==> config.mk <==
export PLATFORM = asap7
export DESIGN_NAME = uart_tx_fifo_flat
export DESIGN_NICKNAME = d
export VERILOG_FILES = /design/src/rtl/uart_tx_fifo_if.sv /design/src/rtl/uart_tx_fifo.sv /design/src/flat_wrapper.sv
export SDC_FILE = /design/constraint.sdc
export NUM_CORES = 1
export LEC_CHECK = 0
export BUFFER_PORTS_ARGS = -buffer_cell BUFx4_ASAP7_75t_R
export CAP_MARGIN = 20
export CELL_PAD_IN_SITES_DETAIL_PLACEMENT = 2
export CELL_PAD_IN_SITES_GLOBAL_PLACEMENT = 2
export CORE_ASPECT_RATIO = 1.75
export CORE_MARGIN = 2
export CORE_UTILIZATION = 35
export CORNER = TC
export CTS_CLUSTER_DIAMETER = 50
export DETAILED_ROUTE_END_ITERATION = 8
export PLACE_DENSITY_LB_ADDON = 0.08
export SYNTH_ARGS = -nofsm -noshare
export SYNTH_HDL_FRONTEND = slang
export SYNTH_SLANG_ARGS = --single-unit
==> constraint.sdc <==
# times in ps, capacitances in fF
create_clock -name clk -period 480 [get_ports clk]
set_clock_uncertainty 10 [all_clocks]
set_input_delay 0 -clock clk [delete_from_list [all_inputs] [get_ports clk]]
set_output_delay 0 -clock clk [all_outputs]
set_load 1 [all_outputs]
==> src/rtl/uart_tx_fifo_if.sv <==
// Host and transmitter handshake bundle for uart_tx_fifo.
//   slave  : the FIFO side (takes host writes and tx status, drives flags/launch)
//   master : the host + transmitter side
// Host signals: wr_en, wr_data -> ; <- full, empty, count, overflow (, afull)
// Transmitter signals: <- tx_start, din ; -> tx_idle, tx_done
// afull is present only when UART_TX_FIFO_AFULL_EN is defined.
interface uart_tx_fifo_if #(
  parameter int unsigned DBITS  = 8,
  parameter int unsigned ADDR_W = 4
);
  logic              wr_en;
  logic [DBITS-1:0]  wr_data;
  logic              full;
  logic              empty;
  logic [ADDR_W:0]   count;
  logic              overflow;
`ifdef UART_TX_FIFO_AFULL_EN
  logic              afull;
`endif
  logic              tx_start;
  logic [DBITS-1:0]  din;
  logic              tx_idle;
  logic              tx_done;

`ifdef UART_TX_FIFO_AFULL_EN
  modport slave (
    input  wr_en, wr_data, tx_idle, tx_done,
    output full, empty, count, overflow, afull, tx_start, din
  );
  modport master (
    output wr_en, wr_data, tx_idle, tx_done,
    input  full, empty, count, overflow, afull, tx_start, din
  );
`else
  modport slave (
    input  wr_en, wr_data, tx_idle, tx_done,
    output full, empty, count, overflow, tx_start, din
  );
  modport master (
    output wr_en, wr_data, tx_idle, tx_done,
    input  full, empty, count, overflow, tx_start, din
  );
`endif
endinterface

==> src/rtl/uart_tx_fifo.sv <==
// Circular byte FIFO in front of a UART transmitter plus the launch FSM that
// feeds it one byte at a time over the tx_start/din/tx_idle/tx_done handshake.
// Ports:
//   clk  : system clock
//   rst  : asynchronous active-low reset (shared with the transmitter)
//   bus  : uart_tx_fifo_if.slave (host write side + transmitter launch side)
// Optional feature: define UART_TX_FIFO_AFULL_EN to add parameter AFULL_LVL
// and the afull flag (count >= AFULL_LVL).
module uart_tx_fifo #(
  parameter int unsigned DBITS     = 8,
  parameter int unsigned ADDR_W    = 4
`ifdef UART_TX_FIFO_AFULL_EN
  , parameter int unsigned AFULL_LVL = 12
`endif
) (
  input  logic          clk,
  input  logic          rst,
  uart_tx_fifo_if.slave bus
);

  localparam int unsigned DEPTH = 1 << ADDR_W;
  localparam int unsigned CNT_W = ADDR_W + 1;

  typedef enum logic [1:0] {
    S_IDLE   = 2'd0,
    S_LAUNCH = 2'd1,
    S_BUSY   = 2'd2
  } state_e;

  logic [DBITS-1:0]  mem_q [DEPTH];
  logic [ADDR_W-1:0] wr_ptr_q, wr_ptr_d;
  logic [ADDR_W-1:0] rd_ptr_q, rd_ptr_d;
  logic [CNT_W-1:0]  count_q, count_d;
  logic              overflow_q;
  state_e            state_q;
  logic              tx_start_q;
  logic [DBITS-1:0]  din_q;

  logic full_w, empty_w, accept_w, pop_w;

  // Flags decoded straight from the occupancy register
  assign full_w  = (count_q == CNT_W'(DEPTH));
  assign empty_w = (count_q == '0);

  assign accept_w = bus.wr_en && !full_w;
  assign pop_w    = (state_q == S_IDLE) && !empty_w && bus.tx_idle;

  // Pointer and occupancy next-state
  always_comb begin
    wr_ptr_d = wr_ptr_q;
    rd_ptr_d = rd_ptr_q;
    count_d  = count_q;
    if (accept_w) wr_ptr_d = wr_ptr_q + ADDR_W'(1);
    if (pop_w)    rd_ptr_d = rd_ptr_q + ADDR_W'(1);
    unique case ({accept_w, pop_w})
      2'b10:   count_d = count_q + CNT_W'(1);
      2'b01:   count_d = count_q - CNT_W'(1);
      default: count_d = count_q;
    endcase
  end

  // Storage array; contents are meaningless once pointers are reset
  always_ff @(posedge clk) begin
    if (accept_w) mem_q[wr_ptr_q] <= bus.wr_data;
  end

  // Pointer, occupancy and overflow registers
  always_ff @(posedge clk or negedge rst) begin
    if (!rst) begin
      wr_ptr_q   <= '0;
      rd_ptr_q   <= '0;
      count_q    <= '0;
      overflow_q <= 1'b0;
    end else begin
      wr_ptr_q   <= wr_ptr_d;
      rd_ptr_q   <= rd_ptr_d;
      count_q    <= count_d;
      overflow_q <= bus.wr_en && full_w;
    end
  end

  // Launch FSM: pop at launch, hold tx_start one cycle, then wait for tx_done
  always_ff @(posedge clk or negedge rst) begin
    if (!rst) begin
      state_q    <= S_IDLE;
      tx_start_q <= 1'b0;
      din_q      <= '0;
    end else begin
      unique case (state_q)
        S_IDLE: begin
          if (pop_w) begin
            tx_start_q <= 1'b1;
            din_q      <= mem_q[rd_ptr_q];
            state_q    <= S_LAUNCH;
          end
        end
        S_LAUNCH: begin
          tx_start_q <= 1'b0;
          state_q    <= S_BUSY;
        end
        S_BUSY: begin
          if (bus.tx_done) state_q <= S_IDLE;
        end
        default: begin
          tx_start_q <= 1'b0;
          state_q    <= S_IDLE;
        end
      endcase
    end
  end

  assign bus.full     = full_w;
  assign bus.empty    = empty_w;
  assign bus.count    = count_q;
  assign bus.overflow = overflow_q;
  assign bus.tx_start = tx_start_q;
  assign bus.din      = din_q;

`ifdef UART_TX_FIFO_AFULL_EN
  assign bus.afull = (count_q >= CNT_W'(AFULL_LVL));
`endif

endmodule

==> src/flat_wrapper.sv <==
// flat-port wrapper written by rule: the top's interface ports become plain ports
module uart_tx_fifo_flat 
#(
  parameter int unsigned DBITS     = 8,
  parameter int unsigned ADDR_W    = 4

)
  (clk, rst, bus_wr_en, bus_wr_data, bus_tx_idle, bus_tx_done, bus_full, bus_empty, bus_count, bus_overflow, bus_tx_start, bus_din);
  uart_tx_fifo_if #(.DBITS(DBITS), .ADDR_W(ADDR_W)) bus_i ();
  input  logic clk;
  input  logic rst;
  input wire logic [$bits(bus_i.wr_en)-1:0] bus_wr_en;
  input wire logic [$bits(bus_i.wr_data)-1:0] bus_wr_data;
  input wire logic [$bits(bus_i.tx_idle)-1:0] bus_tx_idle;
  input wire logic [$bits(bus_i.tx_done)-1:0] bus_tx_done;
  output wire logic [$bits(bus_i.full)-1:0] bus_full;
  output wire logic [$bits(bus_i.empty)-1:0] bus_empty;
  output wire logic [$bits(bus_i.count)-1:0] bus_count;
  output wire logic [$bits(bus_i.overflow)-1:0] bus_overflow;
  output wire logic [$bits(bus_i.tx_start)-1:0] bus_tx_start;
  output wire logic [$bits(bus_i.din)-1:0] bus_din;
  assign bus_i.wr_en = bus_wr_en;
  assign bus_i.wr_data = bus_wr_data;
  assign bus_i.tx_idle = bus_tx_idle;
  assign bus_i.tx_done = bus_tx_done;
  assign bus_full = bus_i.full;
  assign bus_empty = bus_i.empty;
  assign bus_count = bus_i.count;
  assign bus_overflow = bus_i.overflow;
  assign bus_tx_start = bus_i.tx_start;
  assign bus_din = bus_i.din;
  uart_tx_fifo #(.DBITS(DBITS), .ADDR_W(ADDR_W)) u_core (.clk(clk), .rst(rst), .bus(bus_i));
endmodule
Yosys cells after proc, flatten, opt, wreduce, memory -nomap -nowiden
Memory sizes are Yosys's and may differ from the RTL's. A register that Yosys moved wholly into a read port is not among the register bits. Index checks and enable logic that the tools add are counted.

Add/sub/neg operators: 4. Equality and inequality tests: 7. Muxes and demuxes: 8. Bitwise operators: 1. Reductions and logical operators: 13.

Operators by type and width (count): $pmux W5 S2 (1); $add A4 B1 Y4 const B (2); $pmux W2 S3 (1); $reduce_and A2 Y1 (3); $add A5 B1 Y5 const B (1); $eq A5 B5 Y1 const B (1); $logic_not A5 Y1 (1); $sub A5 B1 Y5 const B (1); $eq A2 B1 Y1 const B (2); $eq A2 B2 Y1 const B (2); $logic_and A1 B1 Y1 (4); $mux W2 (2); $logic_not A1 Y1 (3); $mux W1 (3); $logic_not A2 Y1 (1); $ne A2 B1 Y1 const B (1); $ne A2 B2 Y1 const B (1); $pmux W1 S2 (1); $reduce_bool A2 Y1 (1); $not A1 Y1 (1).

Register bits: 17. Memory bits (writable): 128. Output and inout bits: 17. Word-level logic and storage cells: 40. Memories: 1.

Memories: u_core.mem_q (depth 16, width 8, rd ports 1, clocked after memory_dff 1, write ports 1, line uart_tx_fifo.sv:30) `logic [DBITS-1:0] mem_q [DEPTH];`.

Longest topological paths before layout
Gate-level depths: netlist (run 1).

Word-level depth: 6. Gate-level depth with buffers: 10. Gate-level depth less buffers: 9.

Least setup slack after synthesis (run 1)
No wires, ideal clock.

Path kind: reg2reg. From: register u_core.count_q[0] (netlist: u_core.bus.count[0]). To: register u_core.count_q[3] (netlist: u_core.bus.count[3]). Library setup time: 18.9 ps. Arrival: 338.8 ps. Data required time: 451.1 ps. Path slack: 112.3 ps. Stages on the path, launching flop included: 11. Buffers on the path: 1. Period minus slack after synthesis: 367.7 ps. Cells stage by stage: DFFASRHQNx1 -> AND4x2 -> AO21x1 -> BUFx2 -> NOR2x1 -> MAJx2 -> FAx1 -> INVx1 -> AND3x1 -> AO21x1 -> XNOR2x2.

Longest elaborated chain between the ends: 6. Elaborated cells between the ends (all ways): 13. Those cells by class: 2 x add/sub; 3 x eq/ne; 1 x mux; 7 x reduce/logical.

RTL lines: start, declared (line uart_tx_fifo.sv:33) `logic [CNT_W-1:0] count_q, count_d;`; start signal, assigned (line uart_tx_fifo.sv:77) `count_q <= count_d;`; $logic_not A5 Y1 (line uart_tx_fifo.sv:43) `assign empty_w = (count_q == '0);`; $logic_not A1 Y1 (line uart_tx_fifo.sv:46) `assign pop_w = (state_q == S_IDLE) && !empty_w && bus.tx_idle;`; $logic_and A1 B1 Y1 (2 in a row) (line uart_tx_fifo.sv:46); $eq A2 B1 Y1 / $eq A2 B2 Y1 (equally long branches) (line uart_tx_fifo.sv:55) `unique case ({accept_w, pop_w})`; $pmux W5 S2 / $reduce_bool A2 Y1 (equally long branches).

Several ways; a longest one is shown, not always the timed one. A chain may end at the register's enable or synchronous reset.

Worst setup path in the final report (run 1)
Same ends and word-level chain as after synthesis.

==> results of run 1 <==
-- critical path, stage by stage, from the launching register on --
cell and delay, ps:
DFFASRHQNx1 80, AND4x2 58, AO21x1 29, NOR2x1 27, MAJx2 37, FAx1 28
INVx1 16, AND3x1 18, AO21x1 23, XNOR2x2 29
-- Yosys cell counts --
library cell	instances
AND2x2	3
AND2x4	1
AND3x1	7
AND4x1	1
AND4x2	5
AND5x2	7
AO21x1	114
AO21x2	18
AOI211x1	1
AOI21x1	2
BUFx2	39
BUFx3	9
BUFx6f	14
DFFASRHQNx1	25
DFFHQNx1	128
FAx1	1
INVx1	89
INVx2	1
MAJx2	1
NAND2x1	76
NAND3x1	1
NOR2x1	124
OA211x2	65
OA21x2	19
OA33x2	16
OAI21x1	3
OR2x2	5
OR3x1	2
OR5x1	3
TIEHIx1	1
XNOR2x2	8
XOR2x2	1
-- path summary, 6_finish.rpt --
kind                       cells past startpoint  slack [ps]                  end
min                                            4           2   u_core.mem_q[0][3]
max in group asynchronous                      6         410   u_core.rd_ptr_q[1]
min reg2reg                                    2          57   u_core.mem_q[9][4]
max                                            9         100  u_core.bus.count[3]
min in group asynchronous                      6          13    u_core.state_q[1]
max reg2reg                                    9         100  u_core.bus.count[3]
-- metrics by stage --
stage	util, %	instances	setup slack, ps
after floorplan	-	814	112.3
after global placement	37.07	960	120.1
after detailed placement	37.07	960	109.9
after CTS	40.83	1024	102.1
after global routing	40.83	1024	89.13
final	40.83	1024	99.56
-- per-layer routing --
layer	routed length [um]	part of all wire [%]	vias up	global-route usage [%]
M1	-	-	2712	-
M2	925	36	4053	13.27
M3	1475	58	181	16.21
M4	114	4.5	34	1.740
M5	42	1.6	0	1.783
M6	0	0	0	0
M7	0	0	-	0
-- cell type report --
cell class,instances,area [um^2]
Inverter,90,3.951
Tie cell,25,1.094
Fill cell,1742,174.6
Timing Repair Buffer,72,6.430
Multi-Input combinational cell,484,48.57
Clock buffer,29,8.529
Tap cell,168,4.899
Clock inverter,3,0.2479
Sequential cell,153,46.80
-- power by group --
| part | internal (uW) | total (uW) | switching (uW) |
|---|---|---|---|
| clock | 381 | 553 | 172 |
| combinational | 511 | 943 | 432 |
| sequential | 739 | 906 | 167 |
-- registers in the layout (all words and copies together), names as in the netlist --
register	flops
u_core.bus.count	5
u_core.bus.din	8
u_core.bus.overflow	1
u_core.bus.tx_start	1
u_core.mem_q	128
u_core.rd_ptr_q	4
u_core.state_q	2
u_core.wr_ptr_q	4
-- repair_timing --
item	in CTS	in global routing
hold endpoints to repair	158	0
endpoints found under the setup margin	0	0
hold buffers	32	0
-- logic make-up (layout without fill, tap and decap cells) --
logic type / after synthesis / in the layout / synth area share, %
compound gates: 238 / 238 / 23.25
simple gates: 235 / 235 / 21.29
flops: 153 / 153 / 44.56
buf+inv: 152 / 194 / 9.162
xor+xnor: 9 / 9 / 1.374
fa+ha+maj: 2 / 2 / 0.3193
other cells: 1 / 25 / 0.04164
==> impl_metrics.ini, run 1 <==
[status]
outcome = finished clean

[sta]
finalCritPeriodShare_pct = 79.26
timing.setup.tns_ps = 0
clock.fmax_ghz = 2.629
fin_crit_ps = 380.4
finalHoldViolations = 0
hold_ws_ps = 1.886
tightest_slew_ps = 162.3
slew_headroom_pct = 49.28
rsz0062_at_grt = no
slew_violations = 0
setup_viol = 0

[clock_network]
clock_sinks = 153
clk_pin_slew_ps = 13
cts.path.max_buffers = 2
cts_tree = built
cts_setup_buffers = 0
post_cts_resize_count = 0
htreeDepth = 4
cts_buffers = 17
root_buffer = BUFx8
clock_latency_ps = 80

[drt]
vias = 6980
drt_iter0_markers = 178
routedWlPerCell_um = 2.498
antenna_left = 0
drc = 0
routed_wl_um = 2558
firstDrtPassIters = 4
vias_per_cell = 6.816

[pwr]
p_leak_uw = 0.09303
ir_drop_uv = 3859
powerDensity_nw_per_um2 = 19930
power.total_uw = 2402

[placed_design]
gp_congestion = 0.5616
dp_hpwl_um = 1752
place_area_um2 = 109.4
io_buffer_count = 29

[logic_synthesis]
synth_area_um2 = 105.0
yosysTopAreaCellShare_pct = 35.54
synth.avg_cell_area_um2 = 0.1330
synth_top_area_cell = DFFHQNx1
synthTopCellsByArea = DFFHQNx1 36%, NOR2x1 10%, AO21x1 9.5%
ys_types = 32
ys_ff_latch = 153
syn_inst = 790
synth-seq-area-share_pct = 44.56
yosysWarnings = 1

[worst_setup_path]
cp.required_ps = 528
cp-end-kind = flop
worstPathMaxFanout = 7
regToRegStartpoint = u_core.bus.count[0]
worst_setup_path_start_kind = flop
arrival_ps = 429
path_class = reg -> reg
crit_start = u_core.bus.count[0]

[floorplanning]
die_h_um = 26.92
initial_utilization_pct = 35.59
rows = 84
die_x_um = 17.10
num_io_pins = 30
die_area_um2 = 460.1
coreArea_um2 = 295.2

[final_layout]
layout_commonest_cell = DFFHQNx1
drive_above_1_share_pct = 29.67
postLayoutCellArea_um2 = 120.5
area_growth_pct = 14.74
layout_common_cells = 128 x DFFHQNx1, 124 x NOR2x1, 114 x AO21x1, 89 x INVx1, 76 x NAND2x1
nets = 857
diodes = 0

[grt]
grt_max_degree = 47
gr-total-overflow = 0
grtUsageTotal_pct = 6.915
grt_pass1_wl_um = 3889
grt_pass1_vias = 6971

[worst_hold_path]
hp-class = in -> reg
hp-start = bus_wr_data[3]

[run]
maxCapViolCount = 0
Note: power is estimated with default switching activity, not from simulation.
==> inputs of run 2 (changes only) <==
==> constraint.sdc (replaced) <==
# times in ps, capacitances in fF
create_clock -name clk -period 370 [get_ports clk]
set_clock_uncertainty 10 [all_clocks]
set_input_delay 0 -clock clk [delete_from_list [all_inputs] [get_ports clk]]
set_output_delay 0 -clock clk [all_outputs]
set_load 1 [all_outputs]
==> run 2 against run 1 <==
Core utilization down 0.29 points. Non-clock buffer count increased by 9. First-iteration DRC count grew 18%. Hold slack gained 2.1 ps. Cell area decreased by 0.71%. Maximum frequency increased by 8.3%. Combinational power is 33% higher. Count of clock-buffer cells in the layout is 1 lower.
==> impl_metrics.ini, run 2 (same netlist as run 1, synthesis figures left out) <==
[status]
outcome = finished clean

[sta]
clock.fmax_ghz = 2.847
rsz0062_at_grt = no
fin_crit_ps = 351.3
fin_ws_ps = 18.72
slew_headroom_pct = 57.20
slew_violations = 0
finalHoldViolations = 0
timing.setup.tns_ps = 0
setup_viol = 0
tightest_slew_ps = 137.0
finalCritPeriodShare_pct = 94.94

[worst_hold_path]
hp-class = in -> reg

[drt]
antenna_left = 0
vias = 6978
routed_wl_um = 2524
routedWlPerCell_um = 2.443
firstDrtPassIters = 4
vias_per_cell = 6.755
drc = 0
drt_iter0_markers = 210

[pwr]
power_switching_share_pct = 32.94
switchingPower_uw = 990.3
power.total_uw = 3006
p_leak_uw = 0.09128
p_int_uw = 2016
p_seq_share_pct = 38.6
clockPowerShare_pct = 19.8
powerDensity_nw_per_um2 = 25120
ir_drop_uv = 4864
p_comb_share_pct = 41.6

[final_layout]
fin_util_pct = 40.54
postLayoutCellArea_um2 = 119.7
drive_above_1_share_pct = 30.29
regMostFlops = u_core.mem_q
layout_common_cells = 128 x DFFHQNx1, 124 x NOR2x1, 114 x AO21x1, 90 x INVx1, 76 x NAND2x1
n_fill_cell = 1786
diodes = 0
layout_commonest_cell = DFFHQNx1
largest_reg_flops = 128
multiInputGateArea_um2 = 48.57
register_area_um2 = 46.80
area_growth_pct = 13.92
nets = 866

[clock_network]
post_cts_resize_count = 0
cts_tree = built
htreeDepth = 4
root_buffer = BUFx8
clock_latency_ps = 79
cts_buffers = 17
clk_pin_slew_ps = 13
clock_sinks = 153
cts.path.max_buffers = 2

[worst_setup_path]
cp.required_ps = 423
worst_setup_path_start_kind = flop
worstPathMaxFanout = 7
reg2reg_slack_ps = 19
path_buf_inv = 1
cp_slowest_cell = DFFASRHQNx1
path_class = reg -> reg
cp_common_cell = AO21x1
cp_cell_sequence = AND4x2 > AO21x1 > NOR2x1 > MAJx2 > FAx1 > INVx1 > AND3x1 > AO21x1 > XNOR2x2
cp_top_family = simple AND/OR/NAND/NOR gates
arrival_ps = 404
cp-end-kind = flop
critical_path.max_stage_delay_ps = 67

[grt]
grt_max_degree = 50
gr-total-overflow = 0
grtUsageTotal_pct = 6.725
grtUsagem4_pct = 1.774
grt_pass1_vias = 6857
grt_util_m2_pct = 13.73
top_usage_layer = M3
m3_usage_pct = 15.20
grt_pass1_wl_um = 3820

[placed_design]
place_area_um2 = 110.1
gp_congestion = 0.5503
io_buffer_count = 29
dp_hpwl_um = 1721
dp_slack_ps = 23.49

[floorplanning]
num_io_pins = 30
die_area_um2 = 460.1
initial_utilization_pct = 35.59
coreArea_um2 = 295.2
die_h_um = 26.92
die_x_um = 17.10
rows = 84

[run]
maxCapViolCount = 0
[run 2: changes by cell type in the layout (fill, tap and decap cells not counted), sizes merged]
cell	previous run	this run
BUF	101	109
INV	93	94
[run 2: area by class of cell]
class | instances | area share, %
Timing Repair Buffer | 81 | 6.019
Tap cell | 168 | 4.094
Sequential cell | 153 | 39.11
Inverter | 90 | 3.302
Clock inverter | 4 | 0.2437
Multi-Input combinational cell | 484 | 40.59
Clock buffer | 28 | 5.727
Tie cell | 25 | 0.9139
[run 2: worst paths after layout]
check,startpoint,to,cells past startpoint
worst max register to register,u_core.bus.count[2],u_core.bus.count[3],9
worst max-delay path,u_core.bus.count[2],u_core.bus.count[3],9
worst min register to register,u_core.mem_q[9][4],u_core.mem_q[9][4],2
max in group asynchronous,rst,u_core.bus.din[3],6
min in group asynchronous,rst,u_core.bus.count[4],6
worst min-delay path,bus_wr_data[7],u_core.mem_q[12][7],4
[run 2: worst min-delay path, stage by stage]
cell and delay, ps:
BUFx2 15, BUFx4 24, BUFx2 35, AO21x1 30
[run 2: power by group through the flow]
stage,Clock (uW),Sequential [uW],Combinational [uW]
floorplan,0,1150,1080
global placement,0,1170,1230
detailed placement,0,1170,1240
CTS,604,1160,1260
global route,620,1180,1320
finish,595,1160,1250
[run 2: stage by stage]
stage               std cells  hold slack (ps)
floorplan                 814           -31.16
global placement          968            4.332
detailed placement        968            5.269
CTS                      1033           0.6006
global route             1033            2.035
finish                   1033            4.023
[run 2: routing by layer]
metal	share of wire, %	wire length, um
M6	0	0
M5	1.5	38
M2	39	978
M7	0	0
M3	55	1397
M4	4.3	109
[run 2: timing repair]
action                     in CTS  in global routing
hold endpoints to repair      159                  0
setup buffers                   0                  0
setup endpoints to repair       0                  0
hold buffers                   33                  0
==> inputs of run 3 (changes only) <==
--- a/config.mk
+++ b/config.mk
@@ -15,7 +15,7 @@
 export CORNER = TC
 export CTS_CLUSTER_DIAMETER = 50
 export DETAILED_ROUTE_END_ITERATION = 8
-export PLACE_DENSITY_LB_ADDON = 0.08
+export PLACE_DENSITY = 0.8
 export SYNTH_ARGS = -nofsm -noshare
 export SYNTH_HDL_FRONTEND = slang
 export SYNTH_SLANG_ARGS = --single-unit
==> run 3 against run 2 <==
Hold slack gained 3.1 ps. Die area unchanged. Count of clock-buffer cells in the layout is 1 lower. Sequential power hardly changed. Final cell count up 1.5%. Maximum frequency up 0.43%. Non-clock buffer count is 15 higher. Register-to-register slack better by 2 ps. First-iteration DRC count down 29%.
==> impl_metrics.ini, run 3 (same netlist as run 1, synthesis figures left out) <==
[drt]
drt_iter0_markers = 150
vias_per_cell = 6.642
routedWlPerCell_um = 2.281
drc = 0
m3WireLength_um = 1350
firstDrtPassIters = 4
wl_m4_um = 126
routed_wl_um = 2391
antenna_left = 0
m2Wirelength_um = 839
vias = 6961

[pwr]
powerDensity_nw_per_um2 = 25370
ir_drop_uv = 4813
p_leak_uw = 0.09453

[final_layout]
n_fill_cell = 1756
area_growth_pct = 16.09
regMostFlops = u_core.mem_q
diodes = 0
drive_above_1_share_pct = 31.59
largest_reg_flops = 128
layout.cells.non_filler = 1048
layout_common_cells = 128 x DFFHQNx1, 124 x NOR2x1, 114 x AO21x1, 89 x INVx1, 76 x NAND2x1
layout_commonest_cell = DFFHQNx1
nets = 881

[clock_network]
clock_sinks = 153
root_buffer = BUFx8
hold_buffers = 44
cts_buffers = 17
cts.path.max_buffers = 2
clock_latency_ps = 81
cts_tree = built
post_cts_resize_count = 0
clk_pin_slew_ps = 13
cts_setup_buffers = 0
htreeDepth = 4

[placed_design]
dp_hpwl_um = 1557
gp_congestion = 0.5438
io_buffer_count = 29
dp_cells = 971

[grt]
grtUsagem4_pct = 1.662
grt_max_degree = 36
grt_pass1_wl_um = 3702
top_usage_layer = M3
grt_pass1_vias = 7003
gr-total-overflow = 0
grt_util_m2_pct = 12.10
grtUsageTotal_pct = 6.492
m3_usage_pct = 14.99

[sta]
timing.setup.tns_ps = 0
rsz0062_at_grt = no
setup_viol = 0
fin_crit_ps = 349.8
tightest_slew_ps = 113.2
finalHoldViolations = 0
slew_headroom_pct = 64.63
slew_violations = 0
clock.fmax_ghz = 2.859
finalCritPeriodShare_pct = 94.53

[worst_setup_path]
cp.required_ps = 423
cp_slowest_cell = DFFASRHQNx1
arrival_ps = 403
cp_common_cell = AO21x1
path_class = reg -> reg
critical_path.max_stage_delay_ps = 68
cp_cell_sequence = AND4x2 > AO21x1 > NOR2x1 > MAJx2 > FAx1 > INVx1 > AND3x1 > AO21x1 > XNOR2x2
worst_setup_path_start_kind = flop
worstPathMaxFanout = 7
cp-end-kind = flop

[status]
outcome = finished clean

[floorplanning]
num_io_pins = 30
initial_utilization_pct = 35.59
rows = 84
coreArea_um2 = 295.2
die_h_um = 26.92
die_area_um2 = 460.1
die_x_um = 17.10

[worst_hold_path]
hp-class = in -> reg

[run]
maxCapViolCount = 0
run 3: cell types whose count changed in the layout (fill, tap and decap cells not counted):
cell    previous run  this run
BUFx4f             5         3
INVx1             90        89
BUFx6f             3         1
BUFx10             4         3
BUFx24             0         4
BUFx2             35        46
INVx3              2         4
BUFx3             16        20
run 3: report_power, final:
part | total (uW) | internal [uW] | switching (uW)
clock network | 679 | 458 | 221
registers | 1160 | 959 | 202
logic | 1250 | 688 | 566
run 3: routing by layer:
layer | vias up | part of all wire, %
M1 | 2760 | -
M2 | 3960 | 35
M3 | 196 | 56
M4 | 45 | 5.3
M5 | 0 | 3.1
M6 | 0 | 0
M7 | - | 0
run 3: final cells by class:
cell class,count,area [um^2],share of cell area [%]
clock buffers,27,7.888,6.469
clock inverters,5,0.3937,0.3228
inverters,90,3.951,3.240
multi-input cells,484,48.57,39.83
flip-flops and latches,153,46.80,38.38
well taps,168,4.899,4.018
tie cells,25,1.094,0.8968
repair buffers,96,8.340,6.840
run 3: final timing paths:
path	startpoint	endpoint	slack, ps	cells past startpoint
setup / recovery	u_core.bus.count[2]	u_core.bus.count[3]	20	9
hold / removal	bus_wr_data[2]	u_core.mem_q[7][2]	7	5
setup reg to reg	u_core.bus.count[2]	u_core.bus.count[3]	20	9
hold reg to reg	u_core.mem_q[9][6]	u_core.mem_q[9][6]	56	2
max in group asynchronous	rst	u_core.bus.din[3]	301	6
min in group asynchronous	rst	u_core.bus.count[4]	11	6
run 3: stage by stage:
step	hold WS (ps)	instance area, um^2	total power [uW]	setup WS [ps]	utilization [%]
after floorplan	-31.16	106.1	2230	2.311	-
after global placement	3.757	110.4	2386	28.83	37.39
after detailed placement	3.861	110.4	2406	26.76	37.39
after CTS	0.8346	121.9	3108	20.79	41.29
after global routing	5.763	121.9	3198	12.83	41.31
final	7.099	121.9	3094	20.23	41.31
run 3: worst max-delay path, delay by kind of cell, from the launching register on:
kind / cells / cell delay, ps
AND/OR/NAND/NOR: 3 / 96
flip-flops: 1 / 68
adder cells (fa/ha/maj): 2 / 64
AO/OA/AOI/OAI: 2 / 52
XOR/XNOR: 1 / 28
buffers and inverters: 1 / 14
